File: src/rtl/mem_stage_pkg.sv
// Shared types for the handshaked memory stage: funct3 access sizes, FSM states, lane count.
package mem_stage_pkg;

    localparam int XLEN_DEFAULT  = 32;
    localparam int LANES_DEFAULT = XLEN_DEFAULT / 8;

    typedef enum logic [2:0] {
        SZ_B  = 3'b000,
        SZ_H  = 3'b001,
        SZ_W  = 3'b010,
        SZ_BU = 3'b100,
        SZ_HU = 3'b101
    } mem_size_e;

    typedef enum logic {
        IDLE = 1'b0,
        WAIT = 1'b1
    } state_e;

endpackage

File: src/rtl/mem_lane_align.sv
// Combinational lane steering: store replication and byte enables, load extraction and extension.
module mem_lane_align
    import mem_stage_pkg::*;
#(
    parameter int XLEN = 32
) (
    input  logic [2:0]                   size,
    input  logic [$clog2(XLEN/8)-1:0]    offset,
    input  logic [XLEN-1:0]              wdata_in,
    input  logic [XLEN-1:0]              rdata_in,
    output logic [XLEN-1:0]              wdata_out,
    output logic [XLEN/8-1:0]            be_out,
    output logic [XLEN-1:0]              rdata_out
);

    localparam int NB    = XLEN / 8;
    localparam int OFF_W = $clog2(NB);

    // Low offset bits below the access size are ignored, so misaligned accesses fall onto the aligned slot.
    localparam logic [OFF_W-1:0] H_MASK = ~OFF_W'(1);
    localparam logic [OFF_W-1:0] W_MASK = ~OFF_W'(3);
    localparam logic [NB-1:0]    BE_B   = NB'(1);
    localparam logic [NB-1:0]    BE_H   = NB'(3);
    localparam logic [NB-1:0]    BE_W   = NB'(15);

    logic [OFF_W-1:0] off_h;
    logic [OFF_W-1:0] off_w;
    logic [7:0]       byte_v;
    logic [15:0]      half_v;
    logic [31:0]      word_v;

    always_comb begin
        off_h     = offset & H_MASK;
        off_w     = offset & W_MASK;
        byte_v    = rdata_in[{offset, 3'b000} +: 8];
        half_v    = rdata_in[{off_h, 3'b000} +: 16];
        word_v    = rdata_in[{off_w, 3'b000} +: 32];
        wdata_out = {(NB/4){wdata_in[31:0]}};
        be_out    = BE_W << off_w;
        rdata_out = XLEN'($signed(word_v));
        case (size)
            SZ_B: begin
                wdata_out = {NB{wdata_in[7:0]}};
                be_out    = BE_B << offset;
                rdata_out = XLEN'($signed(byte_v));
            end
            SZ_BU: begin
                wdata_out = {NB{wdata_in[7:0]}};
                be_out    = BE_B << offset;
                rdata_out = XLEN'(byte_v);
            end
            SZ_H: begin
                wdata_out = {(NB/2){wdata_in[15:0]}};
                be_out    = BE_H << off_h;
                rdata_out = XLEN'($signed(half_v));
            end
            SZ_HU: begin
                wdata_out = {(NB/2){wdata_in[15:0]}};
                be_out    = BE_H << off_h;
                rdata_out = XLEN'(half_v);
            end
            default: begin
            end
        endcase
    end

endmodule

File: src/rtl/mem_stage_hs.sv
// Pipeline memory stage with a req/ack data port and the M->W register.
// Optional build macro MEM_MISALIGN_TRAP_EN flags misaligned H/W accesses instead of issuing them.
module mem_stage_hs
    import mem_stage_pkg::*;
#(
    parameter int XLEN   = 32,
    parameter int RS_W   = 2,
    parameter int REG_AW = 5
) (
    input  logic                 clk,
    input  logic                 rst,
    input  logic                 RegWriteM,
    input  logic [RS_W-1:0]      ResultSrcM,
    input  logic                 MemReadM,
    input  logic                 MemWriteM,
    input  logic [2:0]           MemSizeM,
    input  logic [XLEN-1:0]      ALUResultM,
    input  logic [XLEN-1:0]      WriteDataM,
    input  logic [REG_AW-1:0]    RdM,
    output logic                 StallM,
    output logic                 mem_req,
    output logic                 mem_we,
    output logic [XLEN-1:0]      mem_addr,
    output logic [XLEN-1:0]      mem_wdata,
    output logic [XLEN/8-1:0]    mem_be,
    input  logic [XLEN-1:0]      mem_rdata,
    input  logic                 mem_ack,
    output logic                 RegWriteW,
    output logic [RS_W-1:0]      ResultSrcW,
    output logic [XLEN-1:0]      ALUResultW,
    output logic [XLEN-1:0]      ReadDataW,
    output logic [REG_AW-1:0]    RdW,
    output logic                 MisalignW,
    output state_e               state_dbg
);

    localparam int NB    = XLEN / 8;
    localparam int OFF_W = $clog2(NB);

    // Handshake: a transfer completes in any cycle where mem_req and mem_ack are both 1; once raised,
    // mem_req and its addr/we/wdata/be stay stable until that cycle. mem_ack with mem_req=0 is ignored.

    state_e              state_q, state_d;
    logic                reg_write_w_q, reg_write_w_d;
    logic [RS_W-1:0]     result_src_w_q, result_src_w_d;
    logic [XLEN-1:0]     alu_result_w_q, alu_result_w_d;
    logic [XLEN-1:0]     read_data_w_q, read_data_w_d;
    logic [REG_AW-1:0]   rd_w_q, rd_w_d;
    logic                misalign_w_q, misalign_w_d;

    logic [OFF_W-1:0]    offset;
    logic                access;
    logic                misalign_m;
    logic                go;
    logic [XLEN-1:0]     store_data;
    logic [NB-1:0]       store_be;
    logic [XLEN-1:0]     load_data;

    assign offset = ALUResultM[OFF_W-1:0];
    assign access = MemReadM | MemWriteM;

`ifdef MEM_MISALIGN_TRAP_EN
    always_comb begin
        misalign_m = 1'b0;
        if (access) begin
            case (MemSizeM)
                SZ_H, SZ_HU: misalign_m = offset[0];
                SZ_W:        misalign_m = (offset[1:0] != 2'b00);
                default:     misalign_m = 1'b0;
            endcase
        end
    end
`else
    assign misalign_m = 1'b0;
`endif

    assign go = access & ~misalign_m;

    mem_lane_align #(.XLEN(XLEN)) u_align (
        .size      (MemSizeM),
        .offset    (offset),
        .wdata_in  (WriteDataM),
        .rdata_in  (mem_rdata),
        .wdata_out (store_data),
        .be_out    (store_be),
        .rdata_out (load_data)
    );

    assign mem_addr  = {ALUResultM[XLEN-1:OFF_W], {OFF_W{1'b0}}};
    assign mem_wdata = store_data;
    assign mem_be    = MemWriteM ? store_be : {NB{1'b1}};
    assign mem_we    = mem_req & MemWriteM;

    always_comb begin
        state_d = state_q;
        mem_req = 1'b0;
        StallM  = 1'b0;
        if (!rst) begin
            case (state_q)
                IDLE: begin
                    if (go) begin
                        mem_req = 1'b1;
                        if (!mem_ack) begin
                            StallM  = 1'b1;
                            state_d = WAIT;
                        end
                    end
                end
                WAIT: begin
                    mem_req = 1'b1;
                    if (mem_ack) begin
                        state_d = IDLE;
                    end else begin
                        StallM = 1'b1;
                    end
                end
                default: state_d = IDLE;
            endcase
        end
    end

    always_comb begin
        reg_write_w_d  = RegWriteM & ~misalign_m;
        result_src_w_d = ResultSrcM;
        alu_result_w_d = ALUResultM;
        read_data_w_d  = (MemReadM & ~misalign_m) ? load_data : '0;
        rd_w_d         = RdM;
        misalign_w_d   = misalign_m;
        // A stalled cycle hands writeback a bubble; only the enables matter.
        if (StallM) begin
            reg_write_w_d = 1'b0;
            misalign_w_d  = 1'b0;
        end
    end

    always_ff @(posedge clk) begin
        if (rst) begin
            state_q        <= IDLE;
            reg_write_w_q  <= 1'b0;
            result_src_w_q <= '0;
            alu_result_w_q <= '0;
            read_data_w_q  <= '0;
            rd_w_q         <= '0;
            misalign_w_q   <= 1'b0;
        end else begin
            state_q        <= state_d;
            reg_write_w_q  <= reg_write_w_d;
            result_src_w_q <= result_src_w_d;
            alu_result_w_q <= alu_result_w_d;
            read_data_w_q  <= read_data_w_d;
            rd_w_q         <= rd_w_d;
            misalign_w_q   <= misalign_w_d;
        end
    end

    assign RegWriteW  = reg_write_w_q;
    assign ResultSrcW = result_src_w_q;
    assign ALUResultW = alu_result_w_q;
    assign ReadDataW  = read_data_w_q;
    assign RdW        = rd_w_q;
    assign MisalignW  = misalign_w_q;
    assign state_dbg  = state_q;

endmodule
File: config.mk
export PLATFORM = ihp-sg13g2
export DESIGN_NAME = mem_stage_hs
export DESIGN_NICKNAME = d
export VERILOG_FILES = /design/src/rtl/mem_stage_pkg.sv /design/src/rtl/mem_lane_align.sv /design/src/rtl/mem_stage_hs.sv
export SDC_FILE = /design/constraint.sdc
export NUM_CORES = 1
export LEC_CHECK = 0
export ABC_CLOCK_PERIOD_IN_PS = 800
export BUFFER_PORTS_ARGS = -buffer_cell sg13g2_buf_4
export CAP_MARGIN = 20
export CORE_UTILIZATION = 35
export DETAILED_ROUTE_END_ITERATION = 10
export PLACE_DENSITY = 0.73
export RECOVER_POWER = 50
export SYNTH_ARGS = -nofsm -noshare
export SYNTH_HDL_FRONTEND = slang
export SYNTH_SLANG_ARGS = --single-unit
File: constraint.sdc
create_clock -name clk -period 0.8 [get_ports clk]
set_input_delay 0 -clock clk [delete_from_list [all_inputs] [get_ports clk]]
set_output_delay 0 -clock clk [all_outputs]
set_load 0.02 [all_outputs]
==> flow_metrics.tcl, run 1 <==
set metrics [dict create \
    status "finished with violations" \
    violations "fanout limit, setup timing" \
    p_clk_frac 0.269 \
    hp-start "MemSizeM[1]" \
    power_frac_comb 0.187 \
    end_kind "output port" \
    wl_metal4_um 505 \
    initial_core_util 0.358 \
    dieWidth_um 170 \
    critPathKind "flip-flop to output port" \
    max-vdd-ir-drop_mv 24.9 \
    power_leakage_nw 483 \
    rr_worst_depth 4 \
    fill_cells 809 \
    antenna_found_initial 0 \
    numPortBuffers 253 \
    drt_iter0_drc 220 \
    hold_violations 0 \
    ios 257 \
    core_area_um2 17700 \
    min_period_ps 808 \
    vias 3803 \
    synth_cells 356 \
    dp_hpwl_mm 16.4 \
    wl_metal3_mm 10.5 \
    die-height_um 170 \
    wl_metal2_mm 11.4 \
    place_congestion 0.619 \
    ys_ff_latch 73 \
    fin_crit_sh 1.01 \
    grt_pass1_vias 4050 \
    drc 0 \
    area.growth.synth_to_final_pct 89.1 \
    worstHoldPathType "input port to flip-flop" \
    drv_fanout 1 \
    yosysUniqueCellTypes 25 \
    sw_frac_of_total 0.195 \
    cts-root-buf "buf_4" \
    grt-ovfl-total 0 \
    setup_violations 1 \
    grt_setup_unrepaired "true" \
    synth_seq_area_share 0.564 \
    top_layer_used "Metal5" \
    syn_area_um2 6340 \
    ant_nets 0 \
    path_clk_slew_ps 30 \
    crit_required_ps 800 \
    cts_tree "built" \
    holdPathStages 4 \
    holdPathEnd "ReadDataW[21]$_SDFF_PP0_" \
    cp_max_fo 2 \
    holdWs_ps 13.4 \
    worstPathArrival_ps 810 \
    first_pass_iters 4 \
    nets 877 \
    synth_top_area_share 0.564 \
    rrSetupSlack_ps 150 \
    r2r_start "state_dbg$_DFF_P_" \
    antenna-diode-count 0 \
    slew_headroom 0.921 \
    wl_per_cell_um 29.1 \
    pwr-share-seq 0.544 \
    multiInputGateArea_um2 2230 \
    wl_mm 22.4 \
    clock_skew_ps 0.0140 \
    cts_sinks 73 \
    synth.largest_area_cell "dfrbpq_1" \
    p_int_mw 7.63 \
    start_kind "flip-flop" \
    setup_ws_ps -8.08 \
    cts_max_level 4 \
    slew_violations 0 \
    num_tap_cells 0 \
    grt_usage 0.104 \
    p_per_area_nw_per_um2 790 \
    grt_start_max_net_pins 17 \
    register_area_um2 3580 \
    yosys_warnings 1 \
    worst_pin_slew_ps 197 \
    rows 35 \
    layout-drive-gt1-share 0.319 \
    grt_pass1_wl_mm 32.3 \
    vias_per_cell 4.94 \
    fmax_mhz 1240 \
    syn_area_per_cell_um2 17.8 \
    cts_max_path_buffers 2 \
    max_cap_viol_count 0 \
    dp.cells 656 \
    worstReg2RegEnd "RegWriteW$_SDFF_PP0_" \
    p_sw_mw 1.85 \
    synthTopCellsByArea "dfrbpq_1 (56%), nor2b_1 (7.9%), buf_1 (6.2%)" \
    die_area_um2 28800 \
    final_cell_count_no_fill 770 \
    clk_latency_ps 330 \
    cts_made_buffers 17 \
    final_util 0.677 \
]
## routing by layer
layer | track usage | vias up
Metal1 | - | 1959
Metal2 | 0.258 | 1737
Metal3 | 0.167 | 105
Metal4 | 0.000793 | 2
Metal5 | 0 | -
## registers in the layout (all words and copies together) (netlist names)
signal / count
ALUResultW: 32
ReadDataW: 32
RdW: 5
ResultSrcW: 2
RegWriteW: 1
state_dbg: 1
## cell type report
type                    instances  area share
tie cells                      76      0.0460
clock buffers                  17      0.0327
repair buffers                381       0.432
multi-input cells             211       0.186
clock inverters                 7     0.00318
flip-flops and latches         73       0.298
inverters                       5     0.00227
## placed cells by master, fill, tap and decap left out, drive strengths merged, types with 10 or more instances in the layout
| cell type | Yosys | routed |
|---|---|---|
| dfrbpq | 73 | 73 |
| buf | 65 | 284 |
| a21o | 18 | 18 |
| nor2b | 56 | 56 |
| o21ai | 10 | 10 |
| a21oi | 42 | 42 |
| dlygate4sd3 | 0 | 82 |
| a22oi | 17 | 17 |
| tiehi | 1 | 73 |
| nand2 | 34 | 34 |
| dlygate4sd2 | 0 | 32 |
| inv | 5 | 12 |
| mux2 | 17 | 17 |
## power by group through the flow
stage	sequential (mW)	combinational (mW)	clock, mW
floorplan	5.29	0.570	0
CTS	5.15	1.82	2.58
global placement	5.19	1.52	0
global route	5.16	1.89	2.74
finish	5.16	1.77	2.55
detailed placement	5.20	1.53	0
## timing repair
item / in CTS / in global routing
resized for setup: 3 / 21
pin swaps: 1 / 8
endpoints found under the hold margin: 73 / 1
setup buffers: 0 / 5
hold buffers: 90 / 1
endpoints found under the setup margin: 6 / 36
## worst max-delay path, stage by stage, from the launching register on
cell and delay [ps]:
dfrbpq_2 190, nor3_2 40, nor3_2 110, buf_4 130
## worst max path at each step
| stage | cells past startpoint | from | end | slack (ps) |
|---|---|---|---|---|
| floorplan | 2 | state_dbg$_DFF_P_ | state_dbg$_DFF_P_ | 20 |
| global placement | 6 | ALUResultM[1] | ReadDataW[29]$_SDFF_PP0_ | 10 |
| detailed placement | 8 | MemSizeM[1] | mem_wdata[24] | -60 |
| CTS | 3 | state_dbg$_DFF_P_ | StallM | -20 |
| global route | 3 | state_dbg$_DFF_P_ | StallM | -60 |
| finish | 3 | state_dbg$_DFF_P_ | StallM | -8 |
## through the flow
stage	instance area [um^2]	setup WS [ps]	setup TNS (ps)	power [mW]
after floorplan	6880	24.5	0	5.86
after global placement	10400	13.9	0	6.71
after detailed placement	10400	-58.2	-224	6.73
after CTS	12300	-23.8	-90.0	9.54
after global routing	12000	-58.8	-144	9.78
final	12000	-8.08	-8.08	9.48
## cells in the mapped netlist
library cell,count
a21o_1,18
a21oi_1,30
a21oi_2,12
a22oi_1,17
and2_1,3
and3_2,1
buf_1,54
buf_2,6
buf_4,2
buf_8,3
dfrbpq_1,73
inv_1,5
mux2_1,17
nand2_1,34
nand2b_1,2
nor2_1,4
nor2_2,1
nor2b_1,55
nor2b_2,1
nor3_1,4
nor3_2,1
nor4_1,1
o21ai_1,10
tiehi,1
tielo,1
## cells by family after synthesis
group,Yosys count,share of synthesized area
buf+inv,70,0.0904
flops,73,0.564
mux,17,0.0486
compound gates,87,0.150
other cells,2,0.00229
simple gates,107,0.145
(Power assumes the default switching activity.)
==> run 2, diff against run 1 <==
--- a/config.mk
+++ b/config.mk
@@ -5,7 +5,7 @@
 export SDC_FILE = /design/constraint.sdc
 export NUM_CORES = 1
 export LEC_CHECK = 0
-export ABC_CLOCK_PERIOD_IN_PS = 800
+export ABC_CLOCK_PERIOD_IN_PS = 900
 export BUFFER_PORTS_ARGS = -buffer_cell sg13g2_buf_4
 export CAP_MARGIN = 20
 export CORE_UTILIZATION = 35
==> constraint.sdc (replaced) <==
create_clock -name clk -period 0.9 [get_ports clk]
set_input_delay 0 -clock clk [delete_from_list [all_inputs] [get_ports clk]]
set_output_delay 0 -clock clk [all_outputs]
set_load 0.02 [all_outputs]
==> flow_metrics.tcl, run 2 (synthesis results as in run 1) <==
set metrics [dict create \
    cts_max_level 4 \
    core_area_um2 17700 \
    slew_violations 0 \
    ant_nets 0 \
    max_stage_delay_ps 410 \
    mostFrequentLayoutCells "buf_4 (224), dlygate4sd3_1 (91), dfrbpq_1 (73), tiehi (73), nor2b_1 (55)" \
    place_ws_ps 20.3 \
    worst_pin_slew_ps 244 \
    rr_worst_depth 3 \
    violations "fanout limit" \
    rows 35 \
    wl_metal2_mm 11.5 \
    worstHoldPathType "input port to flip-flop" \
    holdPathStages 4 \
    vias_per_cell 5.03 \
    register_area_um2 3580 \
    cts_tree "built" \
    worstPathArrival_ps 1100 \
    dp.cells 650 \
    ios 257 \
    final_cell_count_no_fill 768 \
    clock_skew_ps 0.00622 \
    power_leakage_nw 485 \
    cts_made_buffers 17 \
    hold_violations 0 \
    dp_hpwl_mm 16.6 \
    setup_violations 0 \
    layout-drive-gt1-share 0.345 \
    num_tap_cells 0 \
    place_area_um2 10300 \
    die_area_um2 28800 \
    nets 875 \
    grt_usage 0.106 \
    holdWs_ps 13.9 \
    antenna_found_initial 0 \
    setup_ws_ps 12.0 \
    first_pass_iters 5 \
    wl_mm 22.6 \
    fmax_mhz 1130 \
    dieWidth_um 170 \
    max-vdd-ir-drop_mv 10.4 \
    clk_latency_ps 330 \
    mostFrequentLayoutCell "buf_4" \
    start_kind "input port" \
    crit_chain "dlygate4sd3_1 > a21o_1 > a22oi_1 > a21oi_1 > dlygate4sd3_1" \
    drv_fanout 1 \
    drc 0 \
    multiInputGateArea_um2 2190 \
    cts_max_path_buffers 2 \
    min_period_ps 888 \
    status "finished with violations" \
    grt-ovfl-total 0 \
    design_area_um2 12100 \
    cts-root-buf "buf_4" \
    grt_pass1_vias 4040 \
    initial_core_util 0.358 \
    antenna-diode-count 0 \
    cpMostUsedCell "dlygate4sd3_1" \
    max_cap_viol_count 0 \
    path_clk_slew_ps 30 \
    wl_metal3_mm 10.4 \
    end_kind "flip-flop" \
    vias 3863 \
    slowest_stage "dlygate4sd3_1" \
    cp_max_fo 3 \
    area.growth.synth_to_final_pct 91.5 \
    die-height_um 170 \
    crit_required_ps 1110 \
    grt_pass1_wl_mm 32.9 \
    p_per_area_nw_per_um2 696 \
    drt_iter0_drc 162 \
    fill_cells 777 \
    wl_per_cell_um 29.5 \
    wl_metal4_um 724 \
    final_util 0.686 \
    numPortBuffers 253 \
    grt_start_max_net_pins 17 \
    place_congestion 0.621 \
    cts_sinks 73 \
    slew_headroom 0.903 \
    fin_crit_sh 0.987 \
    critPathKind "input port to flip-flop" \
]
-- run 2: cell count changes in the layout (fill, tap and decap cells not counted), sizes merged --
cell | before | now
dlygate4sd2 | 32 | 18
dlygate4sd3 | 82 | 91
buf | 284 | 287
-- run 2: layout make-up --
| class | instances | area share |
|---|---|---|
| repair buffers | 379 | 0.442 |
| multi-input cells | 211 | 0.181 |
| inverters | 5 | 0.00224 |
| clock buffers | 17 | 0.0323 |
| tie cells | 76 | 0.0454 |
| flip-flops and latches | 73 | 0.294 |
| clock inverters | 7 | 0.00314 |
-- run 2: layer usage --
metal / up-vias / GRT usage / share of wire
Metal1: 1954 / - / -
Metal2: 1770 / 0.262 / 0.51
Metal3: 137 / 0.168 / 0.46
Metal4: 2 / 0.00524 / 0.032
Metal5: - / 0 / 0.0010
-- run 2: worst paths after layout --
kind | startpoint | end | slack, ps
worst max-delay path | mem_rdata[25] | ReadDataW[1]$_SDFF_PP0_ | 10
worst min-delay path | mem_rdata[27] | ReadDataW[11]$_SDFF_PP0_ | 10
worst max register to register | state_dbg$_DFF_P_ | RegWriteW$_SDFF_PP0_ | 340
worst min register to register | state_dbg$_DFF_P_ | state_dbg$_DFF_P_ | 400
-- run 2: stage by stage --
stage	power (mW)	setup TNS (ps)
floorplan	5.21	0
global placement	5.95	0
detailed placement	5.97	0
CTS	8.45	0
global route	8.74	-1.07
finish	8.45	0
-- run 2: critical path: cells and delay by family --
family / cells / cell delay, ps
buffers and inverters: 2 / 790
AOI/OAI and AO/OA: 3 / 310
-- run 2: where the power goes --
group / switching [mW] / internal [mW]
combinational: 0.706 / 0.910
sequential: 0.0335 / 4.55
clock: 0.893 / 1.36
-- run 2: what timing repair did --
item | CTS | global route
pin swaps | 0 | 3
resized for setup | 1 | 3
setup buffers | 0 | 4
setup endpoints to repair | 1 | 12
hold endpoints to repair | 73 | 0
hold buffers | 92 | 0
==> run 3, diff against run 2 <==
--- a/config.mk
+++ b/config.mk
@@ -6,12 +6,13 @@
 export NUM_CORES = 1
 export LEC_CHECK = 0
 export ABC_CLOCK_PERIOD_IN_PS = 900
-export BUFFER_PORTS_ARGS = -buffer_cell sg13g2_buf_4
 export CAP_MARGIN = 20
 export CORE_UTILIZATION = 35
 export DETAILED_ROUTE_END_ITERATION = 10
-export PLACE_DENSITY = 0.73
+export DONT_BUFFER_PORTS = 1
+export PLACE_DENSITY = 0.57
 export RECOVER_POWER = 50
 export SYNTH_ARGS = -nofsm -noshare
 export SYNTH_HDL_FRONTEND = slang
 export SYNTH_SLANG_ARGS = --single-unit
+export TNS_END_PERCENT = 10
==> flow_metrics.tcl, run 3 (synthesis results as in run 1) <==
set metrics [dict create \
    wl_metal4_um 335 \
    rr_worst_depth 3 \
    design_area_um2 8560 \
    dp.cells 376 \
    cp_max_fo 3 \
    vias_per_cell 5.54 \
    critPathKind "input port to flip-flop" \
    first_pass_iters 4 \
    ant_nets 0 \
    fmax_mhz 1130 \
    holdWs_ps -143 \
    area.growth.synth_to_final_pct 35.0 \
    wl_mm 16.9 \
    final_cell_count_no_fill 506 \
    grt_usage 0.0785 \
    worst_pin_slew_ps 303 \
    num_tap_cells 0 \
    clock_skew_ps 0.524 \
    clk_latency_ps 330 \
    fill_cells 1004 \
    core_area_um2 17700 \
    die-height_um 170 \
    mostFrequentLayoutCells "dlygate4sd3_1 (96), tiehi (73), dfrbpq_1 (72)" \
    initial_core_util 0.358 \
    place_area_um2 6430 \
    min_period_ps 888 \
    mostFrequentLayoutCell "dlygate4sd3_1" \
    slew_headroom 0.879 \
    holdPathEnd "ReadDataW[12]$_SDFF_PP0_" \
    r2r_start "state_dbg$_DFF_P_" \
    vias 2805 \
    setup_violations 0 \
    cts_tree "built" \
    max_cap_viol_count 0 \
    drt_iter0_drc 150 \
    grt_setup_unrepaired "false" \
    grt_pass1_wl_mm 24.2 \
    cts_sinks 73 \
    power_leakage_nw 636 \
    dp_hpwl_mm 12.3 \
    cts_max_path_buffers 2 \
    worstHoldPathType "input port to flip-flop" \
    fin_crit_sh 0.987 \
    holdPathStages 2 \
    max-vdd-ir-drop_mv 8.35 \
    grt-ovfl-total 0 \
    multiInputGateArea_um2 2200 \
    worstReg2RegEnd "RegWriteW$_SDFF_PP0_" \
    crit_required_ps 1110 \
    status "finished with violations" \
    grt_pass1_vias 2976 \
    start_kind "input port" \
    end_kind "flip-flop" \
    antenna-diode-count 0 \
    violations "hold timing, fanout limit" \
    place_congestion 0.643 \
    slew_violations 0 \
    rrSetupSlack_ps 290 \
    wl_metal3_mm 8.11 \
    wl_per_cell_um 33.3 \
    setup_ws_ps 11.9 \
    cts-root-buf "buf_4" \
    nets 613 \
    register_area_um2 3580 \
    rows 35 \
    dieWidth_um 170 \
    antenna_found_initial 0 \
    die_area_um2 28800 \
    hp-start "MemSizeM[1]" \
    grt_start_max_net_pins 57 \
    wl_metal2_mm 8.41 \
    drv_fanout 1 \
    layout-drive-gt1-share 0.0870 \
    hold_violations 9 \
    path_clk_slew_ps 40 \
    cts_made_buffers 17 \
    ios 257 \
    numPortBuffers 0 \
    drc 0 \
    place_ws_ps 165 \
    worstPathArrival_ps 1100 \
    cts_max_level 4 \
    p_per_area_nw_per_um2 901 \
    fin_setup_tns_ps 0 \
]
-- run 3: timing repair --
| action | CTS | global route |
|---|---|---|
| pin swaps | 0 | 1 |
| setup endpoints to repair | 1 | 5 |
| hold endpoints to repair | 73 | 8 |
| hold buffers | 99 | 1 |
| setup buffers | 0 | 5 |
| resized for setup | 4 | 8 |
-- run 3: power by group --
| part | switching (mW) | internal (mW) |
|---|---|---|
| sequential | 0.139 | 4.55 |
| clock | 0.918 | 1.36 |
| combinational | 0.320 | 0.422 |
-- run 3: worst max-delay path by stage --
stage                           start                       end  slack, ps  cells after the start
finish                  mem_rdata[27]   ReadDataW[3]$_SDFF_PP0_         10                      5
global route        state_dbg$_DFF_P_                    StallM       0.08                      3
CTS                               rst  ReadDataW[20]$_SDFF_PP0_          1                      5
detailed placement      ALUResultM[1]  ReadDataW[30]$_SDFF_PP0_        170                      5
global placement        ALUResultM[1]  ReadDataW[30]$_SDFF_PP0_        180                      5
floorplan           state_dbg$_DFF_P_         state_dbg$_DFF_P_        120                      2
-- run 3: routing by layer --
metal,track usage,up-vias,share of wire
Metal1,-,1421,-
Metal4,0.00206,2,0.020
Metal3,0.129,65,0.48
Metal2,0.189,1317,0.50
Metal5,0,-,0.00065
-- run 3: cell type report --
type	count	area share
timing repair buffer	117	0.207
clock inverter	7	0.00445
multi-input combinational	211	0.257
sequential	73	0.418
inverter	5	0.00318
clock buffer	17	0.0458
tie	76	0.0644
-- run 3: stage by stage --
stage               power (mW)   util
floorplan                 5.21      -
global placement          5.15  0.363
detailed placement        5.16  0.363
CTS                       7.75  0.480
global route              7.98  0.483
finish                    7.71  0.483
-- run 3: worst max-delay path: stages --
cell and delay, ps:
dlygate4sd3_1 410, a21o_1 140, dlygate4sd3_1 380, a22oi_1 90, a21oi_1 80
